This run uses the IHP SG13G2 PDK with a modified .lib file. The gates' delay, capacitance and power values were changed, so the results differ from those of the original IHP SG13G2. The other PDK files (.lef, .gds, wire RC) are unchanged.

[config.mk]
export PLATFORM = ihp-sg13g2
export DESIGN_NAME = matrix_buffer_rc_flat
export DESIGN_NICKNAME = d
export VERILOG_FILES = /design/src/rtl/matrix_buffer_rc_pkg.sv /design/src/rtl/matrix_buffer_rc_if.sv /design/src/rtl/matrix_buffer_rc_scan_ctrl.sv /design/src/rtl/matrix_buffer_rc.sv /design/src/flat_wrapper.sv
export SDC_FILE = /design/constraint.sdc
export NUM_CORES = 1
export LEC_CHECK = 0
export BUFFER_PORTS_ARGS = -buffer_cell sg13g2_buf_4
export CELL_PAD_IN_SITES_DETAIL_PLACEMENT = 1
export CELL_PAD_IN_SITES_GLOBAL_PLACEMENT = 2
export CORE_MARGIN = 25
export CORE_UTILIZATION = 41
export DETAILED_ROUTE_END_ITERATION = 10
export LIB_FILES = /design/modified/sg13g2_stdcell_typ_1p20V_25C.lib
export PLACE_DENSITY_LB_ADDON = 0.1
export SYNTH_ARGS = -nofsm -noshare
export SYNTH_HDL_FRONTEND = slang
export SYNTH_SLANG_ARGS = --single-unit
export TNS_END_PERCENT = 5
[constraint.sdc]
create_clock -name clk -period 1.6 [get_ports clk]
set_input_delay 0.16 -clock clk [delete_from_list [all_inputs] [get_ports clk]]
set_output_delay 0.16 -clock clk [all_outputs]
set_load 0.1 [all_outputs]
[src/rtl/matrix_buffer_rc_pkg.sv]
`default_nettype none
// ============================================================================
//  Module      : matrix_pkg
//  Description : Shared constants, scan state encoding and the linear-index
//                helper for the matrix buffer with row/column scan.
//  Revision    : 1.0 - initial release
// ============================================================================
package matrix_pkg;

  // Default geometry: a 3x3 matrix of 3-bit elements
  localparam int DEF_DATA_W = 3;
  localparam int DEF_ROWS   = 3;
  localparam int DEF_COLS   = 3;

  // Scan engine states
  typedef enum logic [0:0] {
    IDLE = 1'b0,
    SCAN = 1'b1
  } scan_state_e;

  // Scan order, as seen on scan_col_major
  localparam logic ROW_MAJOR = 1'b0;
  localparam logic COL_MAJOR = 1'b1;

  // Storage is flat and row-major: entry(row, col) lives at row*cols + col
  function automatic int unsigned lin_idx(input int unsigned row,
                                          input int unsigned col,
                                          input int unsigned cols);
    return row * cols + col;
  endfunction

endpackage
`default_nettype wire

[src/rtl/matrix_buffer_rc_if.sv]
`default_nettype none
// ============================================================================
//  Module      : matrix_buffer_rc_if
//  Description : Valid/ready stream carrying scanned matrix elements with
//                their row/column coordinates and an end-of-scan marker.
//  Revision    : 1.0 - initial release
// ============================================================================
interface matrix_buffer_rc_if #(
  parameter int DATA_W = 3,
  parameter int ROW_W  = 2,
  parameter int COL_W  = 2
);

  logic              scan_valid;
  logic              scan_ready;
  logic [DATA_W-1:0] scan_data;
  logic [ROW_W-1:0]  scan_row;
  logic [COL_W-1:0]  scan_col;
  logic              scan_last;

  // Producer side (the matrix buffer)
  modport master (
    output scan_valid,
    output scan_data,
    output scan_row,
    output scan_col,
    output scan_last,
    input  scan_ready
  );

  // Consumer side (e.g. the multiplier FSM)
  modport slave (
    input  scan_valid,
    input  scan_data,
    input  scan_row,
    input  scan_col,
    input  scan_last,
    output scan_ready
  );

endinterface
`default_nettype wire

[src/rtl/matrix_buffer_rc_scan_ctrl.sv]
`default_nettype none
// ============================================================================
//  Module      : matrix_scan_ctrl
//  Description : Scan sequencer. Walks every (row, col) of the matrix once in
//                row-major or column-major order, pacing on the consumer's
//                ready, and tells the storage which element to load next.
//  Revision    : 1.0 - initial release
// ============================================================================
module matrix_scan_ctrl
  import matrix_pkg::*;
#(
  parameter int ROWS  = DEF_ROWS,
  parameter int COLS  = DEF_COLS,
  parameter int ROW_W = 2,
  parameter int COL_W = 2
) (
  input  wire              clk,
  input  wire              rst,
  input  wire              start,
  input  wire              col_major,
  input  wire              ready,
  output logic             load,
  output logic [ROW_W-1:0] ld_row,
  output logic [COL_W-1:0] ld_col,
  output logic             ld_last,
  output logic             busy
);

  localparam logic [ROW_W-1:0] ROW_LAST = ROW_W'(ROWS - 1);
  localparam logic [COL_W-1:0] COL_LAST = COL_W'(COLS - 1);

  scan_state_e      state_q, state_d;
  logic             order_q, order_d;
  logic [ROW_W-1:0] cur_row_q, cur_row_d;
  logic [COL_W-1:0] cur_col_q, cur_col_d;

  logic [ROW_W-1:0] nxt_row;
  logic [COL_W-1:0] nxt_col;
  logic             cur_last;

  // Successor of the presented element in the latched order
  always_comb begin
    nxt_row = cur_row_q;
    nxt_col = cur_col_q;
    if (order_q == COL_MAJOR) begin
      if (cur_row_q == ROW_LAST) begin
        nxt_row = '0;
        nxt_col = cur_col_q + COL_W'(1);
      end else begin
        nxt_row = cur_row_q + ROW_W'(1);
      end
    end else begin
      if (cur_col_q == COL_LAST) begin
        nxt_col = '0;
        nxt_row = cur_row_q + ROW_W'(1);
      end else begin
        nxt_col = cur_col_q + COL_W'(1);
      end
    end
  end

  assign cur_last = (cur_row_q == ROW_LAST) && (cur_col_q == COL_LAST);

  // Next-state, load strobe and load index
  always_comb begin
    state_d   = state_q;
    order_d   = order_q;
    cur_row_d = cur_row_q;
    cur_col_d = cur_col_q;
    load      = 1'b0;
    ld_row    = cur_row_q;
    ld_col    = cur_col_q;
    case (state_q)
      IDLE: begin
        if (start) begin
          order_d = col_major;
          load    = 1'b1;
          ld_row  = '0;
          ld_col  = '0;
          state_d = SCAN;
        end
      end
      SCAN: begin
        // start is deliberately not looked at here, even on the final handshake
        if (ready) begin
          if (cur_last) begin
            state_d = IDLE;
          end else begin
            load   = 1'b1;
            ld_row = nxt_row;
            ld_col = nxt_col;
          end
        end
      end
      default: state_d = IDLE;
    endcase
    if (load) begin
      cur_row_d = ld_row;
      cur_col_d = ld_col;
    end
  end

  assign ld_last = (ld_row == ROW_LAST) && (ld_col == COL_LAST);
  assign busy    = (state_q == SCAN);

  // State and position registers
  always_ff @(posedge clk) begin
    if (rst) begin
      state_q   <= IDLE;
      order_q   <= ROW_MAJOR;
      cur_row_q <= '0;
      cur_col_q <= '0;
    end else begin
      state_q   <= state_d;
      order_q   <= order_d;
      cur_row_q <= cur_row_d;
      cur_col_q <= cur_col_d;
    end
  end

endmodule
`default_nettype wire

[src/rtl/matrix_buffer_rc.sv]
`default_nettype none
// ============================================================================
//  Module      : matrix_buffer_rc
//  Description : Writable ROWS x COLS matrix store with a registered random
//                read port and a handshaked full-matrix scan stream in
//                row-major or column-major order.
//  Revision    : 1.0 - initial release
// ============================================================================
module matrix_buffer_rc
  import matrix_pkg::*;
#(
  parameter int DATA_W = DEF_DATA_W,
  parameter int ROWS   = DEF_ROWS,
  parameter int COLS   = DEF_COLS,
  parameter int ROW_W  = 2,
  parameter int COL_W  = 2
) (
  input  wire               clk,
  input  wire               rst,
  input  wire               wr_en,
  input  wire  [ROW_W-1:0]  wr_row,
  input  wire  [COL_W-1:0]  wr_col,
  input  wire  [DATA_W-1:0] wr_data,
  input  wire  [ROW_W-1:0]  rd_row,
  input  wire  [COL_W-1:0]  rd_col,
  output logic [DATA_W-1:0] rd_data,
  input  wire               scan_start,
  input  wire               scan_col_major,
  output logic              busy,
  matrix_buffer_rc_if.master scan
);

  localparam int DEPTH = ROWS * COLS;

  logic [DATA_W-1:0] mem_q [DEPTH];
  logic [DATA_W-1:0] mem_d [DEPTH];
  logic [DATA_W-1:0] rd_data_q, rd_data_d;
  logic [DATA_W-1:0] scan_data_q, scan_data_d;
  logic [ROW_W-1:0]  scan_row_q, scan_row_d;
  logic [COL_W-1:0]  scan_col_q, scan_col_d;
  logic              scan_last_q, scan_last_d;

  logic              ld;
  logic [ROW_W-1:0]  ld_row;
  logic [COL_W-1:0]  ld_col;
  logic              ld_last;
  logic              scan_busy;

  matrix_scan_ctrl #(
    .ROWS  (ROWS),
    .COLS  (COLS),
    .ROW_W (ROW_W),
    .COL_W (COL_W)
  ) u_scan_ctrl (
    .clk       (clk),
    .rst       (rst),
    .start     (scan_start),
    .col_major (scan_col_major),
    .ready     (scan.scan_ready),
    .load      (ld),
    .ld_row    (ld_row),
    .ld_col    (ld_col),
    .ld_last   (ld_last),
    .busy      (scan_busy)
  );

  // Write port: matching against every legal coordinate drops out-of-range writes
  always_comb begin
    mem_d = mem_q;
    if (wr_en) begin
      for (int r = 0; r < ROWS; r++) begin
        for (int c = 0; c < COLS; c++) begin
          if (wr_row == ROW_W'(r) && wr_col == COL_W'(c)) begin
            mem_d[lin_idx(r, c, COLS)] = wr_data;
          end
        end
      end
    end
  end

  // Random read of the pre-write contents; an unmatched index reads as 0
  always_comb begin
    rd_data_d = '0;
    for (int r = 0; r < ROWS; r++) begin
      for (int c = 0; c < COLS; c++) begin
        if (rd_row == ROW_W'(r) && rd_col == COL_W'(c)) begin
          rd_data_d = mem_q[lin_idx(r, c, COLS)];
        end
      end
    end
  end

  // Scan output register: snapshot the selected element on a load, else hold
  always_comb begin
    scan_data_d = scan_data_q;
    scan_row_d  = scan_row_q;
    scan_col_d  = scan_col_q;
    scan_last_d = scan_last_q;
    if (ld) begin
      scan_data_d = '0;
      for (int r = 0; r < ROWS; r++) begin
        for (int c = 0; c < COLS; c++) begin
          if (ld_row == ROW_W'(r) && ld_col == COL_W'(c)) begin
            scan_data_d = mem_q[lin_idx(r, c, COLS)];
          end
        end
      end
      scan_row_d  = ld_row;
      scan_col_d  = ld_col;
      scan_last_d = ld_last;
    end
  end

  // Storage, read and scan output registers
  always_ff @(posedge clk) begin
    if (rst) begin
      for (int i = 0; i < DEPTH; i++) begin
        mem_q[i] <= '0;
      end
      rd_data_q   <= '0;
      scan_data_q <= '0;
      scan_row_q  <= '0;
      scan_col_q  <= '0;
      scan_last_q <= 1'b0;
    end else begin
      mem_q       <= mem_d;
      rd_data_q   <= rd_data_d;
      scan_data_q <= scan_data_d;
      scan_row_q  <= scan_row_d;
      scan_col_q  <= scan_col_d;
      scan_last_q <= scan_last_d;
    end
  end

  assign rd_data         = rd_data_q;
  assign busy            = scan_busy;
  assign scan.scan_valid = scan_busy;
  assign scan.scan_data  = scan_data_q;
  assign scan.scan_row   = scan_row_q;
  assign scan.scan_col   = scan_col_q;
  assign scan.scan_last  = scan_last_q;

endmodule
`default_nettype wire

[src/flat_wrapper.sv]
// flat-port wrapper written by rule: the top's interface ports become plain ports
module matrix_buffer_rc_flat import matrix_pkg::*;
#(
  parameter int DATA_W = DEF_DATA_W,
  parameter int ROWS   = DEF_ROWS,
  parameter int COLS   = DEF_COLS,
  parameter int ROW_W  = 2,
  parameter int COL_W  = 2
)
  (clk, rst, wr_en, wr_row, wr_col, wr_data, rd_row, rd_col, rd_data, scan_start, scan_col_major, busy, scan_scan_valid, scan_scan_data, scan_scan_row, scan_scan_col, scan_scan_last, scan_scan_ready);
  matrix_buffer_rc_if #(.DATA_W(DATA_W), .ROW_W(ROW_W), .COL_W(COL_W)) scan_i ();
  input  wire clk;
  input  wire rst;
  input  wire wr_en;
  input  wire  [ROW_W-1:0] wr_row;
  input  wire  [COL_W-1:0] wr_col;
  input  wire  [DATA_W-1:0] wr_data;
  input  wire  [ROW_W-1:0] rd_row;
  input  wire  [COL_W-1:0] rd_col;
  output logic [DATA_W-1:0] rd_data;
  input  wire scan_start;
  input  wire scan_col_major;
  output logic busy;
  output wire logic [$bits(scan_i.scan_valid)-1:0] scan_scan_valid;
  output wire logic [$bits(scan_i.scan_data)-1:0] scan_scan_data;
  output wire logic [$bits(scan_i.scan_row)-1:0] scan_scan_row;
  output wire logic [$bits(scan_i.scan_col)-1:0] scan_scan_col;
  output wire logic [$bits(scan_i.scan_last)-1:0] scan_scan_last;
  input wire logic [$bits(scan_i.scan_ready)-1:0] scan_scan_ready;
  assign scan_scan_valid = scan_i.scan_valid;
  assign scan_scan_data = scan_i.scan_data;
  assign scan_scan_row = scan_i.scan_row;
  assign scan_scan_col = scan_i.scan_col;
  assign scan_scan_last = scan_i.scan_last;
  assign scan_i.scan_ready = scan_scan_ready;
  matrix_buffer_rc #(.DATA_W(DATA_W), .ROWS(ROWS), .COLS(COLS), .ROW_W(ROW_W), .COL_W(COL_W)) u_core (.clk(clk), .rst(rst), .wr_en(wr_en), .wr_row(wr_row), .wr_col(wr_col), .wr_data(wr_data), .rd_row(rd_row), .rd_col(rd_col), .rd_data(rd_data), .scan_start(scan_start), .scan_col_major(scan_col_major), .busy(busy), .scan(scan_i));
endmodule
[ihp-sg13g2_excerpts/config.mk]
# Some lines of ihp-sg13g2/config.mk
# The design's config.mk overrides what is set with ?=.
export DONT_USE_CELLS += \
sg13g2_lgcp_1 \
sg13g2_sighold \
sg13g2_slgcp_1 \
sg13g2_dfrbp_2
export IO_PLACER_V ?= Metal2
export IO_PLACER_H ?= Metal3
export CORE_MARGIN ?= 17.5
export PLACE_DENSITY ?= 0.65
export MIN_ROUTING_LAYER    ?= Metal2
export MAX_ROUTING_LAYER    ?= Metal5
[ihp-sg13g2_excerpts/tech.lef]
# Some lines of ihp-sg13g2/lef/sg13g2_tech.lef
LAYER Metal1
  TYPE ROUTING ;
  DIRECTION HORIZONTAL ;
  PITCH 0.42 ;
  WIDTH 0.16 ;
END Metal1
LAYER Metal2
  TYPE ROUTING ;
  DIRECTION VERTICAL ;
  PITCH 0.48 ;
  WIDTH 0.20 ;
END Metal2
LAYER Metal3
  TYPE ROUTING ;
  DIRECTION HORIZONTAL ;
  PITCH 0.42 ;
  WIDTH 0.20 ;
END Metal3
LAYER Metal4
  TYPE ROUTING ;
  DIRECTION VERTICAL ;
  PITCH 0.48 ;
  WIDTH 0.20 ;
END Metal4
LAYER Metal5
  TYPE ROUTING ;
  DIRECTION HORIZONTAL ;
  PITCH 0.42 ;
  WIDTH 0.20 ;
END Metal5
# Some lines of ihp-sg13g2/lef/sg13g2_stdcell.lef
SITE CoreSite
  CLASS CORE ;
  SIZE 0.48 BY 3.78 ;
END CoreSite
[ihp-sg13g2_excerpts/setRC.tcl]
# Some lines of ihp-sg13g2/setRC.tcl
# kohm/um and pF/um, for estimates until the routed wires are extracted.
set_layer_rc -layer Metal2 -resistance 2.53519E-03 -capacitance 1.69121E-04
set_layer_rc -layer Metal3 -resistance 1.54329E-03 -capacitance 1.82832E-04
set_layer_rc -layer Metal4 -resistance 6.31424E-04 -capacitance 1.66454E-04
set_layer_rc -layer Metal5 -resistance 6.84051E-04 -capacitance 8.57431E-05
set_wire_rc -signal -resistance 2.07259E-03 -capacitance 1.73072E-04
set_wire_rc -clock -resistance 2.48603E-03 -capacitance 1.44812E-04
[ihp-sg13g2_excerpts/modified/cells.lib]
/* modified .lib: these are not the original PDK's values */
/* An excerpt, not the whole library; the values are the modified ones that the flow read. Cells:
   for some kinds of gate, the type with the most total area after synthesis of the first run. Some
   cells of the worst setup path after synthesis of the first run are included. Delay tables are
   given for some arcs of that path, cut to the rows and columns near its slews and loads. Where
   several tables fit an arc's edges, the slowest sets its delay; tables that set no delay on this
   path are left out. Further tables are examples, with their first few index points only. Other
   cells, attributes and tables are omitted. */
/* /design/modified/sg13g2_stdcell_typ_1p20V_25C.lib (modified) */
library (sg13g2_stdcell_typ_1p20V_25C) {
  delay_model : table_lookup;
  capacitive_load_unit (1,pf);
  leakage_power_unit : "1pW";
  time_unit : "1ns";
  voltage_unit : "1V";
  nom_voltage : 1.2;
  power_lut_template (POWER_7x7ds1) {
    variable_1 : input_transition_time;
    variable_2 : total_output_net_capacitance;
  }
  lu_table_template (TIMING_DELAY_7x7ds1) {
    variable_1 : input_net_transition;
    variable_2 : total_output_net_capacitance;
  }
  power_lut_template (passive_POWER_7x1ds1) {
    variable_1 : input_transition_time;
  }
  cell (sg13g2_a21oi_1) {
    area : 9.072;
    cell_leakage_power : 130.504;
    pin (Y) {
      direction : "output";
      function : "!((A1*A2)+B1)";
      internal_power () {
        related_pin : "B1";
        rise_power (POWER_7x7ds1) {
          index_1 ("0.0186, 0.0966, 0.174");
          index_2 ("0.001, 0.0234");
          values ( \
            "0.00286621, 0.00343808", \
            "0.00279024, 0.00312001", \
            "0.00298706, 0.00302218" \
          );
        }
      }
    }
    pin (A1) {
      direction : "input";
      capacitance : 0.00280295;
    }
    pin (A2) {
      direction : "input";
      capacitance : 0.00283603;
    }
    pin (B1) {
      direction : "input";
      capacitance : 0.00267681;
    }
  }
  cell (sg13g2_a21oi_2) {
    area : 14.5152;
    pin (Y) {
      direction : "output";
      function : "!((A1*A2)+B1)";
      timing () {
        related_pin : "A2";
        timing_sense : negative_unate;
        timing_type : combinational;
        cell_rise (TIMING_DELAY_7x7ds1) {
          index_1 ("0.0966, 0.174");
          index_2 ("0.001, 0.0468");
          values ( \
            "0.0667663, 0.186028", \
            "0.0803548, 0.209687" \
          );
        }
      }
    }
    pin (A1) {
      direction : "input";
      capacitance : 0.00540613;
    }
    pin (A2) {
      direction : "input";
      capacitance : 0.00565466;
    }
    pin (B1) {
      direction : "input";
      capacitance : 0.0052453;
    }
  }
  cell (sg13g2_a221oi_1) {
    area : 14.5152;
    pin (Y) {
      direction : "output";
      function : "!((A1*A2)+(B1*B2)+C1)";
      timing () {
        related_pin : "B1";
        timing_sense : negative_unate;
        timing_type : combinational;
        when : "(A1 * !A2 * B2 * !C1)";
        cell_rise (TIMING_DELAY_7x7ds1) {
          index_1 ("0.0186, 0.0966");
          index_2 ("0.001, 0.0234");
          values ( \
            "0.0811203, 0.251797", \
            "0.103789, 0.277058" \
          );
        }
      }
    }
    pin (A1) {
      direction : "input";
      capacitance : 0.00275889;
    }
    pin (A2) {
      direction : "input";
      capacitance : 0.0027923;
    }
    pin (B1) {
      direction : "input";
      capacitance : 0.00271981;
    }
    pin (B2) {
      direction : "input";
      capacitance : 0.00280915;
    }
    pin (C1) {
      direction : "input";
      capacitance : 0.00265599;
    }
  }
  cell (sg13g2_a22oi_1) {
    area : 10.8486;
    pin (Y) {
      direction : "output";
      function : "!((A1*A2)+(B1*B2))";
      timing () {
        related_pin : "B1";
        timing_sense : negative_unate;
        timing_type : combinational;
        when : "(A1 * !A2)";
        cell_fall (TIMING_DELAY_7x7ds1) {
          index_1 ("0.0186, 0.0966");
          index_2 ("0.001, 0.0234");
          values ( \
            "0.0333961, 0.112645", \
            "0.0553128, 0.144309" \
          );
        }
      }
    }
    pin (A1) {
      direction : "input";
      capacitance : 0.00288636;
    }
    pin (A2) {
      direction : "input";
      capacitance : 0.00287899;
    }
    pin (B1) {
      direction : "input";
      capacitance : 0.00282522;
    }
    pin (B2) {
      direction : "input";
      capacitance : 0.00280431;
    }
  }
  cell (sg13g2_and2_1) {
    area : 9.072;
    cell_leakage_power : 220.176;
    pin (X) {
      direction : "output";
      function : "(A*B)";
      timing () {
        related_pin : "A";
        timing_sense : positive_unate;
        timing_type : combinational;
        cell_rise (TIMING_DELAY_7x7ds1) {
          index_1 ("0.0186, 0.0966, 0.174");
          index_2 ("0.001, 0.0234");
          values ( \
            "0.0490601, 0.0999607", \
            "0.0728805, 0.124501", \
            "0.0885121, 0.140744" \
          );
        }
      }
    }
    pin (A) {
      direction : "input";
      capacitance : 0.00277139;
    }
    pin (B) {
      direction : "input";
      capacitance : 0.00276437;
    }
  }
  cell (sg13g2_buf_8) {
    area : 23.5872;
    cell_leakage_power : 1080.6;
    pin (X) {
      direction : "output";
      function : "A";
      timing () {
        related_pin : "A";
        timing_sense : positive_unate;
        timing_type : combinational;
        cell_rise (TIMING_DELAY_7x7ds1) {
          index_1 ("0.0186, 0.0966, 0.174");
          index_2 ("0.001, 0.1872, 0.312");
          values ( \
            "0.0363158, 0.0836622, 0.112176", \
            "0.060891, 0.109002, 0.137418", \
            "0.0768794, 0.126266, 0.154622" \
          );
        }
      }
    }
    pin (A) {
      direction : "input";
      capacitance : 0.00856578;
    }
  }
  cell (sg13g2_dfrbpq_1) {
    area : 48.9888;
    cell_leakage_power : 770.879;
    pin (Q) {
      direction : "output";
      function : "IQ";
      timing () {
        related_pin : "CLK";
        timing_sense : non_unate;
        timing_type : rising_edge;
        cell_rise (TIMING_DELAY_7x7ds1) {
          index_1 ("0.0186, 0.0966");
          index_2 ("0.108, 0.18");
          values ( \
            "0.323962, 0.465377", \
            "0.35093, 0.492435" \
          );
        }
      }
    }
    pin (CLK) {
      direction : "input";
      capacitance : 0.00326822;
      internal_power () {
        rise_power (passive_POWER_7x1ds1) {
          index_1 ("0.0186, 0.0966");
          values ( \
            "0.0123724, 0.0119398" \
          );
        }
      }
    }
    pin (D) {
      direction : "input";
      capacitance : 0.00167515;
    }
    pin (RESET_B) {
      direction : "input";
      capacitance : 0.00600226;
    }
    ff (IQ,IQN) {
      clear : "RESET_B'";
      clocked_on : "CLK";
      next_state : "D";
    }
  }
  cell (sg13g2_inv_1) {
    area : 5.4432;
    cell_leakage_power : 90.7246;
    pin (Y) {
      direction : "output";
      function : "!(A)";
      timing () {
        related_pin : "A";
        timing_sense : negative_unate;
        timing_type : combinational;
        cell_rise (TIMING_DELAY_7x7ds1) {
          index_1 ("0.0186, 0.0966, 0.174");
          index_2 ("0.001, 0.0234");
          values ( \
            "0.0193308, 0.0798031", \
            "0.0374434, 0.119736", \
            "0.0464917, 0.151368" \
          );
        }
      }
    }
    pin (A) {
      direction : "input";
      capacitance : 0.00283878;
    }
  }
  cell (sg13g2_mux2_2) {
    area : 19.9584;
    cell_leakage_power : 643.327;
    pin (X) {
      direction : "output";
      function : "(!S*A0)+(S*A1)";
      timing () {
        related_pin : "S";
        timing_sense : negative_unate;
        timing_type : combinational;
        when : "(A0 * !A1)";
        cell_fall (TIMING_DELAY_7x7ds1) {
          index_1 ("0.0966, 0.174, 0.3294");
          index_2 ("0.001, 0.0468");
          values ( \
            "0.139188, 0.195957", \
            "0.154529, 0.211159", \
            "0.176592, 0.233189" \
          );
        }
      }
    }
    pin (A0) {
      direction : "input";
      capacitance : 0.00357598;
    }
    pin (A1) {
      direction : "input";
      capacitance : 0.0037091;
    }
    pin (S) {
      direction : "input";
      capacitance : 0.00650441;
    }
  }
  cell (sg13g2_nand2_1) {
    area : 7.2576;
    cell_leakage_power : 84.4954;
    pin (Y) {
      direction : "output";
      function : "!(A*B)";
      internal_power () {
        related_pin : "B";
        rise_power (POWER_7x7ds1) {
          index_1 ("0.0186, 0.0966");
          index_2 ("0.001, 0.0234");
          values ( \
            "0.00210997, 0.00226955", \
            "0.00194495, 0.00212231" \
          );
        }
      }
    }
    pin (A) {
      direction : "input";
      capacitance : 0.00386715;
    }
    pin (B) {
      direction : "input";
      capacitance : 0.00399068;
    }
  }
  cell (sg13g2_nand2b_2) {
    area : 14.5152;
    pin (Y) {
      direction : "output";
      function : "!(!A_N*B)";
      timing () {
        related_pin : "B";
        timing_sense : negative_unate;
        timing_type : combinational;
        cell_fall (TIMING_DELAY_7x7ds1) {
          index_1 ("0.174, 0.3294, 0.6408");
          index_2 ("0.001, 0.0468");
          values ( \
            "0.050002, 0.171192", \
            "0.0631756, 0.218043", \
            "0.0822356, 0.288014" \
          );
        }
      }
    }
    pin (A_N) {
      direction : "input";
      capacitance : 0.00294757;
    }
    pin (B) {
      direction : "input";
      capacitance : 0.00752498;
    }
  }
  cell (sg13g2_nor2_1) {
    area : 7.2576;
    cell_leakage_power : 135.995;
    pin (Y) {
      direction : "output";
      function : "!(A+B)";
    }
    pin (A) {
      direction : "input";
      capacitance : 0.00410492;
    }
    pin (B) {
      direction : "input";
      capacitance : 0.00394073;
    }
  }
  cell (sg13g2_nor2_2) {
    area : 10.8864;
    pin (Y) {
      direction : "output";
      function : "!(A+B)";
      timing () {
        related_pin : "B";
        timing_sense : negative_unate;
        timing_type : combinational;
        cell_rise (TIMING_DELAY_7x7ds1) {
          index_1 ("0.0186, 0.0966");
          index_2 ("0.001, 0.0234");
          values ( \
            "0.0304397, 0.0973309", \
            "0.0505532, 0.130577" \
          );
        }
      }
    }
    pin (A) {
      direction : "input";
      capacitance : 0.00783448;
    }
    pin (B) {
      direction : "input";
      capacitance : 0.00756583;
    }
  }
  cell (sg13g2_o21ai_1) {
    area : 9.072;
    cell_leakage_power : 212.755;
    pin (Y) {
      direction : "output";
      function : "!((A1+A2)*B1)";
      timing () {
        related_pin : "A1";
        timing_sense : negative_unate;
        timing_type : combinational;
        cell_rise (TIMING_DELAY_7x7ds1) {
          index_1 ("0.0186, 0.0966, 0.174");
          index_2 ("0.001, 0.0234, 0.039");
          values ( \
            "0.043447, 0.145358, 0.21514", \
            "0.0619764, 0.166421, 0.236387", \
            "0.0740246, 0.184447, 0.254669" \
          );
        }
      }
    }
    pin (A1) {
      direction : "input";
      capacitance : 0.00468645;
    }
    pin (A2) {
      direction : "input";
      capacitance : 0.00464343;
    }
    pin (B1) {
      direction : "input";
      capacitance : 0.00446139;
    }
  }
  cell (sg13g2_or2_1) {
    area : 9.072;
    cell_leakage_power : 165.449;
    pin (X) {
      direction : "output";
      function : "(A+B)";
      timing () {
        related_pin : "A";
        timing_sense : positive_unate;
        timing_type : combinational;
        cell_rise (TIMING_DELAY_7x7ds1) {
          index_1 ("0.0186, 0.0966");
          index_2 ("0.001, 0.0234, 0.039");
          values ( \
            "0.0377657, 0.0819685, 0.111069", \
            "0.0626654, 0.107219, 0.136354" \
          );
        }
      }
    }
    pin (A) {
      direction : "input";
      capacitance : 0.00229594;
    }
    pin (B) {
      direction : "input";
      capacitance : 0.00213632;
    }
  }
  cell (sg13g2_tiehi) {
    area : 7.2576;
    cell_leakage_power : 120.777;
    pin (L_HI) {
      direction : "output";
      function : "1";
    }
  }
}
Results with the modified .lib:
# The excerpt's cells in the synthesized netlist of the first run
# synth_cell_usage
cell_type	count	area_um2
dfrbpq_1	40	1959.6
a21oi_1	40	362.9
nand2_1	39	283.0
o21ai_1	29	263.1
nor2_1	29	210.5
a22oi_1	16	173.6
buf_8	5	117.9
a221oi_1	8	116.1
mux2_2	4	79.8
inv_1	14	76.2
nand2b_2	5	72.6
and2_1	7	63.5
a21oi_2	4	58.1
nor2_2	2	21.8
or2_1	2	18.1
tiehi	1	7.3
other types (18)	83	849.1
all cells	328	4733.2

# Slew, load and delay along the worst setup path after synthesis of the first run
# No wires, ideal clock.
# synth_path_start
kind	flip-flop to flip-flop
launch_clock_arrival_ns	0.0000
# synth_arcs
cell_type	pins	edge_in_out	in_slew_ns	fanout	load_cap_pF	cell_delay_ns
dfrbpq_1	CLK to Q	rise to rise	0.0000	7	0.1300	0.3608
nand2b_2	B to Y	rise to fall	0.3769	8	0.0303	0.1702
a21oi_2	A2 to Y	fall to rise	0.1336	5	0.0234	0.1339
mux2_2	S to X	rise to fall	0.1096	3	0.0150	0.1591
nor2_2	B to Y	fall to rise	0.0393	5	0.0140	0.0766
a22oi_1	B1 to Y	rise to fall	0.0763	1	0.0026	0.0557
a21o_1	A2 to X	fall to fall	0.0400	1	0.0027	0.0970
a221oi_1	B1 to Y	fall to rise	0.0230	1	0.0017	0.0875
# synth_capture
arrival_ns	1.1407
t_required_ns	1.5043
path_slack_ns	0.3636

Results with the modified .lib:
==> metrics.cfg, run 1 <==
[clock_tree]
cts_buffers = 9
cts_tree = done
postCtsHoldBufs = 0
max-clock-path-buffers = 2
clk_pin_slew_worst_paths_ns = 0.03
root_buffer = buf_4
cts_resized = 0
htreeDepth = 3
cts_setup_buffers = 0
clock-sinks = 40
clk_latency_ns = 0.14

[grt]
grt.overflow.total = 0
grt_util_all_layers_pct = 6.31
grt_pass1_vias = 2708
antenna_found_initial = 0
grt_max_degree = 9
grt_use_metal3_pct = 9.90
grt_pass1_wl_um = 17200
metal4_usage_pct = 0.0941
use_metal2_pct = 15.9
grt_most_used_layer = Metal2

[finish]
nFillCells = 834
seq_area_um2 = 1960
num_antenna_cells = 0
drive_gt1_share_pct = 15.3
area_growth_pct = 14.9
nets = 423
multiInputGateArea_um2 = 2410

[sta]
worst_slew_pin_slew_ns = 0.253
grt_setup_unrepaired = no
max_freq_mhz = 782
finalMaxSlewViolations = 0
min_period_ns = 1.28
hold_viol = 0
drv_fanout = 0
skew_ns = 0.00563
slew-limit-headroom_pct = 89.9
fin_setup_tns_ns = 0
min_period_over_period_pct = 79.9
setup_viol = 0

[floorplan]
ioPinCount = 30
start_util_pct = 42.0
die_y_um = 157
coreArea_um2 = 11300
die_width_um = 157
rows = 28
nWellTaps = 0
die-area_um2 = 24800

[critical_path]
crit_path_end = u_core.scan.scan_data[1]
worst_r2r_endpoint = u_core.scan.scan_data[1]
endpoint_kind = register
path_max_fanout = 6
worstSetupStartpoint = u_core.u_scan_ctrl.busy
r2r_cells = 8
cp.required_ns = 1.65
reg2reg_from = u_core.u_scan_ctrl.busy
critPathArrivalTime_ns = 1.33
rrSetupSlack_ns = 0.32
crit_type = reg -> reg
startpoint_type = register

[yosys]
synth_top_area_share_pct = 41.4
synth_ff_type = dfrbpq_1
synth_area_um2 = 4730
yosysWarnings = 1
synth.avg_cell_area_um2 = 14.4
yosysSeqAreaShare_pct = 41.4
synthCells = 328
ys_ff_latch = 40
ys_types = 34
yosys.area.top_type = dfrbpq_1
synth_area_leaders = dfrbpq_1, a21oi_1, nand2_1

[flow_run]
cap_violations = 0

[power]
p_per_area_nw_per_um2 = 403
total_power_uw = 2190
p_leak_uw = 0.679
pwr-share-seq_pct = 71.1
ir_worst_vdd_mv = 3.77
swShare_pct = 19.0
p_int_uw = 1770
combinationalPowerShare_pct = 10.5
p_switching_uw = 417
clockPowerShare_pct = 18.4

[route]
vias = 2468
dr.pass1.iters = 4
wl_per_cell_um = 26.6
viasPerCell = 6.11
post-route-drc-count = 0
drt_iter0_drc = 194
ant_nets = 0
drt_wl_total_um = 10700

[place]
io_buffers = 29
gp_congestion = 0.489
dp_hpwl_um = 8670

[hold_path]
hold_path.class = in -> reg

[outcome]
status = completed

-- cells in the final DEF (no fill, tap or decap), drive strengths merged --
cell type / n
a21oi: 44
nand2: 42
nand3: 8
or2: 3
nand3b: 2
mux2: 5
dfrbpq: 40
nor2: 31
nand2b: 20
a221oi: 8
inv: 14
nor3: 10
and3: 2
or3: 1
and2: 8
a21o: 7
nor4: 2
buf: 59
nor2b: 13
a22oi: 16
tiehi: 40
o21ai: 29
-- critical path, stage by stage (launching register included) --
cell	delay, ns
dfrbpq_1	0.16
buf_1	0.12
nor2b_1	0.16
nand3_1	0.08
a22oi_1	0.22
inv_1	0.11
a21o_1	0.12
a221oi_1	0.12
a221oi_1	0.08
-- worst min path at each step --
| stage | from | slack (ns) | cells past startpoint | to |
|---|---|---|---|---|
| after floorplan | u_core.mem_q[10] | 0.21 | 2 | u_core.mem_q[10] |
| after global placement | u_core.mem_q[15] | 0.22 | 2 | u_core.mem_q[15] |
| after detailed placement | u_core.mem_q[15] | 0.22 | 2 | u_core.mem_q[15] |
| after CTS | rst | 0.11 | 2 | u_core.mem_q[15] |
| after global routing | rst | 0.11 | 2 | u_core.mem_q[15] |
| final | rst | 0.12 | 2 | u_core.mem_q[15] |
-- power by group through the flow --
stage / registers (µW) / logic, µW / clock network [µW]
floorplan: 1590 / 146 / 0
global placement: 1570 / 229 / 0
detailed placement: 1570 / 229 / 0
CTS: 1560 / 230 / 421
global route: 1560 / 252 / 464
finish: 1560 / 231 / 402
-- kinds of logic after synthesis --
family,Yosys count,synth area share [%]
AOI/OAI and AO/OA,104,22.5
buffers and inverters,36,7.55
DFF,40,41.4
muxes,5,2.07
other,1,0.153
and+or+nand+nor,142,26.4
-- per-layer routing --
metal   share of wire, %  routed length (µm)
Metal2                52                5580
Metal3                44                4740
Metal4               3.9                 414
Metal5                 0                   0
-- area by class of cell --
cell class,instances,share of cell area [%]
clock buffer,9,2.40
inverter,14,1.40
multi-input combinational,251,44.3
sequential,40,36.0
tie,40,5.34
timing repair buffer,50,10.5
-- through the flow --
| stage | hold slack, ns | cells | cell area (µm²) | setup WS [ns] | util (%) |
|---|---|---|---|---|---|
| after global placement | 0.216 | 395 | 5310 | 0.424 | 47.1 |
| final | 0.117 | 404 | 5440 | 0.321 | 48.2 |
| after CTS | 0.109 | 404 | 5440 | 0.316 | 48.2 |
| after detailed placement | 0.219 | 395 | 5310 | 0.326 | 47.1 |
| after global routing | 0.105 | 404 | 5440 | 0.205 | 48.2 |
| after floorplan | 0.208 | 367 | 5020 | 0.364 | - |
-- state kept, by name (all words and copies together), names as in the netlist --
signal,count
u_core.scan.scan_row,2
u_core.rd_data,3
u_core.mem_q,27
u_core.u_scan_ctrl.order_q,1
u_core.scan.scan_col,2
u_core.scan.scan_data,3
u_core.scan.scan_last,1
u_core.u_scan_ctrl.busy,1
-- synth_stat cells (2+ instances only) --
| cell type | n |
|---|---|
| buf_8 | 5 |
| a21oi_1 | 40 |
| nor4_1 | 2 |
| nand2b_1 | 15 |
| nor3_2 | 2 |
| a221oi_1 | 8 |
| nand3b_1 | 2 |
| nand3_1 | 8 |
| inv_1 | 14 |
| a22oi_1 | 16 |
| buf_1 | 15 |
| nand2_1 | 39 |
| a21o_1 | 7 |
| dfrbpq_1 | 40 |
| or2_1 | 2 |
| nor2b_1 | 11 |
| nor2b_2 | 2 |
| nor2_1 | 29 |
| nand2b_2 | 5 |
| o21ai_1 | 29 |
| nor3_1 | 8 |
| mux2_2 | 4 |
| nor2_2 | 2 |
| nand2_2 | 3 |
| and3_1 | 2 |
| and2_1 | 7 |
| a21oi_2 | 4 |
(Power assumes the default switching activity.)
==> run 2: changes to the inputs <==
--- a/config.mk
+++ b/config.mk
@@ -9,7 +9,7 @@
 export CELL_PAD_IN_SITES_DETAIL_PLACEMENT = 1
 export CELL_PAD_IN_SITES_GLOBAL_PLACEMENT = 2
 export CORE_MARGIN = 25
-export CORE_UTILIZATION = 41
+export CORE_UTILIZATION = 35
 export DETAILED_ROUTE_END_ITERATION = 10
 export LIB_FILES = /design/modified/sg13g2_stdcell_typ_1p20V_25C.lib
 export PLACE_DENSITY_LB_ADDON = 0.1
==> constraint.sdc (replaced) <==
create_clock -name clk -period 1.1 [get_ports clk]
set_input_delay 0.11 -clock clk [delete_from_list [all_inputs] [get_ports clk]]
set_output_delay 0.11 -clock clk [all_outputs]
set_load 0.1 [all_outputs]
Results with the modified .lib:
==> run 2 against run 1 <==
- critical path depth is 1 lower
- utilization down 5.3 points
- combinational power up 50%
- clock power increased by 70%
- global-route usage is 0.67 points lower
- final cell count up 5.9%
- non-clock buffer count increased by 17
- worst hold slack worse by 0.039 ns
- sequential share of layout area down 1.1 points
==> metrics.cfg, run 2 (same netlist as run 1, synthesis figures left out) <==
[clock_tree]
clock-sinks = 40  ; unchanged
root_buffer = buf_4  ; unchanged
cts_buffers = 9  ; unchanged
cts_tree = done  ; unchanged
clk_pin_slew_worst_paths_ns = 0.03  ; about the same
clk_latency_ns = 0.14  ; about the same
htreeDepth = 3  ; unchanged
postCtsHoldBufs = 0  ; unchanged
max-clock-path-buffers = 2  ; unchanged

[critical_path]
rrSetupSlack_ns = 0.07  ; was 0.32 ns
reg2reg_from = u_core.u_scan_ctrl.busy  ; unchanged
path_max_fanout = 8  ; was 6
r2r_cells = 7  ; was 8
startpoint_type = register  ; unchanged
crit_path_end = u_core.scan.scan_data[0]  ; was u_core.scan.scan_data[1]
worst_r2r_endpoint = u_core.scan.scan_data[0]  ; was u_core.scan.scan_data[1]
endpoint_kind = register  ; unchanged
cp.required_ns = 1.15  ; was 1.65 ns
critPathArrivalTime_ns = 1.08  ; was 1.33 ns
worstSetupStartpoint = u_core.u_scan_ctrl.busy  ; unchanged
crit_type = reg -> reg  ; unchanged

[sta]
drv_fanout = 0  ; unchanged
skew_ns = 0.00328  ; was 0.00563 ns
finalMaxSlewViolations = 0  ; unchanged
min_period_over_period_pct = 94.0  ; was 79.9%
min_period_ns = 1.03  ; was 1.28 ns
fin_setup_tns_ns = 0  ; unchanged
hold_viol = 0  ; unchanged
max_freq_mhz = 968  ; was 782 MHz
setup_viol = 0  ; unchanged
grt_setup_unrepaired = no  ; unchanged
slew-limit-headroom_pct = 90.2  ; was 89.9%
worst_slew_pin_slew_ns = 0.245  ; was 0.253 ns
holdWs_ns = 0.0779  ; was 0.117 ns

[grt]
grt_pass1_vias = 2681  ; was 2708
grt_max_degree = 9  ; unchanged
grt.overflow.total = 0  ; unchanged
grt_pass1_wl_um = 17800  ; was 17200 µm
grt_util_all_layers_pct = 5.65  ; was 6.31%
antenna_found_initial = 0  ; unchanged

[finish]
top_register = u_core.mem_q  ; unchanged
area_growth_pct = 19.0  ; was 14.9%
num_antenna_cells = 0  ; unchanged
mostFrequentLayoutCell = buf_1
mostFrequentLayoutCells = buf_1, a21oi_1, tiehi  ; was a21oi_1, dfrbpq_1, tiehi
drive_gt1_share_pct = 16.6  ; was 15.3%
largest_reg_flops = 27  ; unchanged
nets = 440  ; was 423

[route]
ant_nets = 0  ; unchanged
drt_iter0_drc = 150  ; was 194
post-route-drc-count = 0  ; unchanged
wl_metal2_um = 5890  ; was 5580 µm
vias = 2520  ; was 2468
routed-wl-metal3_um = 5050  ; was 4740 µm
wl_metal4_um = 359  ; was 414 µm
drt_wl_total_um = 11300  ; was 10700 µm
viasPerCell = 5.89  ; was 6.11
wl_per_cell_um = 26.4  ; was 26.6 µm
dr.pass1.iters = 5  ; was 4

[floorplan]
ioPinCount = 30  ; unchanged
die-area_um2 = 27700  ; was 24800 µm²
die_width_um = 166  ; was 157 µm
start_util_pct = 36.1  ; was 42.0%
rows = 30  ; was 28
die_y_um = 166  ; was 157 µm
nWellTaps = 0  ; unchanged
coreArea_um2 = 13100  ; was 11300 µm²

[hold_path]
hold_path_startpoint = rst  ; unchanged
hold_path.class = in -> reg  ; unchanged

[power]
p_per_area_nw_per_um2 = 585  ; was 403 nW/µm²
total_power_uw = 3300  ; was 2190 µW
p_leak_uw = 0.894  ; was 0.679 µW
ir_worst_vdd_mv = 4.34  ; was 3.77 mV

[outcome]
status = completed  ; unchanged

[flow_run]
cap_violations = 0  ; unchanged

[place]
io_buffers = 29  ; unchanged
dp_hpwl_um = 8990  ; was 8670 µm
gp_congestion = 0.470  ; was 0.489

==> run 2: cell types whose count changed in the layout (fill, tap and decap cells not counted), sizes merged <==
| cell | before | now |
|---|---|---|
| buf | 59 | 83 |
==> run 2: final cells by class <==
class	count	area, µm²
flip-flops and latches	40	1970
multi-input cells	251	2410
repair buffers	67	702
inverters	14	76.2
clock buffers	16	181
fillers	967	7490
tie cells	40	290
==> run 2: where the power goes <==
part	switching, µW	total, µW	internal, µW
combinational	231	347	116
clock	404	682	278
sequential	21.5	2270	2250
total	657	3300	2640
==> run 2: repair_timing <==
item | in CTS | in global routing
setup buffers | 0 | 6
endpoints found under the setup margin | 0 | 3
resized for setup | 0 | 1
==> run 2: metrics by stage <==
stage          area, µm²  worst slack (ns)  instances  utilization (%)
6_report            5630            0.0665        428             42.9
5_1_grt             5630           0.00240        428             42.9
4_1_cts             5580            0.0524        422             42.6
3_5_place_dp        5400            0.0652        406             41.2
3_3_place_gp        5400            0.0750        406             41.2
2_1_floorplan       5030           0.00526        367                -
==> run 2: worst max-delay path: stages (launching register included) <==
cell and delay (ns):
dfrbpq_2 0.17, nand2_2 0.09, a21oi_2 0.11, mux2_2 0.16, nor2_2 0.12, a22oi_1 0.08, a21o_1 0.11, a221oi_1 0.10
==> run 2: how the worst min path moves through the flow <==
stage,to,slack [ns],cells after the start
CTS,u_core.mem_q[8],0.07,2
global route,u_core.scan.scan_col[0],0.06,2
global placement,u_core.scan.scan_data[2],0.22,2
detailed placement,u_core.mem_q[8],0.22,2
finish,u_core.scan.scan_col[0],0.08,2
floorplan,u_core.scan.scan_row[0],0.17,1
==> run 2: layer usage <==
metal	vias to the layer above	share of wire [%]	GRT usage, %
Metal1	1319	-	-
Metal3	38	45	8.84
Metal2	1163	52	14.3
Metal4	0	3.2	0
Metal5	-	0	0
==> run 3: changes to the inputs <==
--- a/config.mk
+++ b/config.mk
@@ -13,6 +13,7 @@
 export DETAILED_ROUTE_END_ITERATION = 10
 export LIB_FILES = /design/modified/sg13g2_stdcell_typ_1p20V_25C.lib
 export PLACE_DENSITY_LB_ADDON = 0.1
+export SETUP_SLACK_MARGIN = 0.3
 export SYNTH_ARGS = -nofsm -noshare
 export SYNTH_HDL_FRONTEND = slang
 export SYNTH_SLANG_ARGS = --single-unit
==> constraint.sdc (replaced) <==
create_clock -name clk -period 1.1 [get_ports clk]
set_input_delay 0.11 -clock clk [delete_from_list [all_inputs] [get_ports clk]]
set_output_delay 0.11 -clock clk [all_outputs]
set_load 0.05 [all_outputs]
Results with the modified .lib:
==> run 3 against run 2 <==
- via count is 4.3% higher
- sequential power hardly changed
- final area is 3.3% higher
- combinational power is 3% lower
- critical path depth is 1 higher
==> metrics.cfg, run 3 (same netlist as run 1, synthesis figures left out) <==
[floorplan]
rows = 30  ; unchanged
die_width_um = 166  ; unchanged
start_util_pct = 36.1  ; unchanged
nWellTaps = 0  ; unchanged
ioPinCount = 30  ; unchanged
die-area_um2 = 27700  ; unchanged
coreArea_um2 = 13100  ; unchanged
die_y_um = 166  ; unchanged

[route]
drt_wl_total_um = 11600  ; was 11300 µm
ant_nets = 0  ; unchanged
wl_per_cell_um = 25.9  ; was 26.4 µm
drt_iter0_drc = 147  ; was 150
wl_metal4_um = 413  ; was 359 µm
viasPerCell = 5.87  ; was 5.89
vias = 2629  ; was 2520
dr.pass1.iters = 4  ; was 5
routed-wl-metal3_um = 5000  ; was 5050 µm
wl_metal2_um = 6190  ; was 5890 µm
post-route-drc-count = 0  ; unchanged

[sta]
skew_ns = 0.00485  ; was 0.00328 ns
min_period_over_period_pct = 90.3  ; was 94.0%
fin_setup_tns_ns = 0  ; unchanged
setup_viol = 0  ; unchanged
worst_slew_pin_slew_ns = 0.242  ; was 0.245 ns
hold_viol = 0  ; unchanged
max_freq_mhz = 1010  ; was 968 MHz
grt_setup_unrepaired = yes  ; was no
slew-limit-headroom_pct = 90.4  ; was 90.2%
finalMaxSlewViolations = 0  ; unchanged
min_period_ns = 0.994  ; was 1.03 ns
drv_fanout = 0  ; unchanged

[finish]
num_antenna_cells = 0  ; unchanged
multiInputGateArea_um2 = 2420  ; was 2410 µm²
mostFrequentLayoutCells = buf_1, a21oi_1, tiehi  ; unchanged
mostFrequentLayoutCell = buf_1  ; unchanged
top_register = u_core.mem_q  ; unchanged
drive_gt1_share_pct = 17.9  ; was 16.6%
nFillCells = 981  ; was 967
finalInstanceArea_um2 = 5820  ; was 5630 µm²
nets = 460  ; was 440
largest_reg_flops = 27  ; unchanged
seq_area_um2 = 1970  ; unchanged
area_growth_pct = 22.8  ; was 19.0%

[flow_run]
cap_violations = 0  ; unchanged

[grt]
grt_max_degree = 9  ; unchanged
grt_util_all_layers_pct = 5.65  ; about the same
grt_pass1_wl_um = 17900  ; was 17800 µm
grt.overflow.total = 0  ; unchanged
antenna_found_initial = 0  ; unchanged
grt_pass1_vias = 2629  ; was 2681

[clock_tree]
max-clock-path-buffers = 2  ; unchanged
clock-sinks = 40  ; unchanged
cts_tree = done  ; unchanged
clk_latency_ns = 0.15  ; was 0.14 ns
clk_pin_slew_worst_paths_ns = 0.03  ; about the same
root_buffer = buf_4  ; unchanged
htreeDepth = 3  ; unchanged
postCtsHoldBufs = 0  ; unchanged
cts_buffers = 9  ; unchanged

[critical_path]
crit_type = reg -> reg  ; unchanged
startpoint_type = register  ; unchanged
cpMostUsedCell = a221oi_1
cp.required_ns = 1.16  ; was 1.15 ns
path_max_fanout = 5  ; was 8
crit_path_top_delay_cell = a221oi_1  ; was dfrbpq_2
endpoint_kind = register  ; unchanged
critPathArrivalTime_ns = 1.05  ; was 1.08 ns
path_cells = nand2b_2, a21oi_2, buf_1, mux2_2, nand2_2, a21o_1, a221oi_1, a221oi_1  ; was nand2_2, a21oi_2, mux2_2, nor2_2, a22oi_1, a21o_1, a221oi_1
cpPeakStageDelay_ns = 0.15  ; was 0.17 ns

[outcome]
status = completed  ; unchanged

[place]
placed_cell_area_um2 = 5370  ; was 5400 µm²
gp_congestion = 0.471  ; was 0.470
io_buffers = 29  ; unchanged
dp_hpwl_um = 8880  ; was 8990 µm

[power]
total_power_uw = 3270  ; was 3300 µW
p_leak_uw = 0.860  ; was 0.894 µW
ir_worst_vdd_mv = 4.95  ; was 4.34 mV
p_per_area_nw_per_um2 = 563  ; was 585 nW/µm²

[hold_path]
hold_path.class = in -> reg  ; unchanged

run 3: layer usage:
metal / up-vias / share of wire, % / track usage [%]
Metal1: 1358 / - / -
Metal2: 1209 / 53 / 14.0
Metal3: 62 / 43 / 8.99
Metal4: 0 / 3.6 / 0.191
Metal5: - / 0 / 0
run 3: report_power, final:
group          total, µW  internal (µW)  switching, µW
Sequential          2270           2250           19.5
Clock                669            277            391
Combinational        337            126            211
run 3: worst paths after layout:
| check | startpoint | end | slack, ns | depth (start not counted) |
|---|---|---|---|---|
| setup / recovery | u_core.scan.scan_row[0] | u_core.scan.scan_data[0] | 0.11 | 8 |
| hold / removal | rst | u_core.mem_q[17] | 0.07 | 2 |
| hold reg to reg | u_core.mem_q[26] | u_core.mem_q[26] | 0.23 | 2 |
| setup reg to reg | u_core.scan.scan_row[0] | u_core.scan.scan_data[0] | 0.11 | 8 |
run 3: through the flow:
stage | cells | hold WS [ns] | util, % | setup WS, ns
floorplan | 367 | 0.173 | - | 0.0830
global placement | 402 | 0.217 | 41.0 | 0.0427
detailed placement | 402 | 0.220 | 41.0 | 0.0475
CTS | 428 | 0.0655 | 42.9 | 0.114
global route | 448 | 0.0603 | 44.3 | 0.0410
finish | 448 | 0.0730 | 44.3 | 0.106
run 3: area by class of cell:
cell class                 count  share of cell area (%)
multi-input combinational    251                    41.6
timing repair buffer          87                    15.1
tie                           40                    4.99
inverter                      14                    1.34
clock buffer                  16                    3.12
sequential                    40                    33.9
run 3: worst max-delay path, delay by kind of cell, from the launching register on:
family,cells,cell delay [ns]
compound gates,4,0.42
flops,1,0.13
mux,1,0.11
buf+inv,1,0.06
simple gates,2,0.18
run 3: what timing repair did:
item	in CTS	in global routing
pin swaps	2	9
setup buffers	10	20
gates resized for setup	1	7
endpoints found under the setup margin	4	11
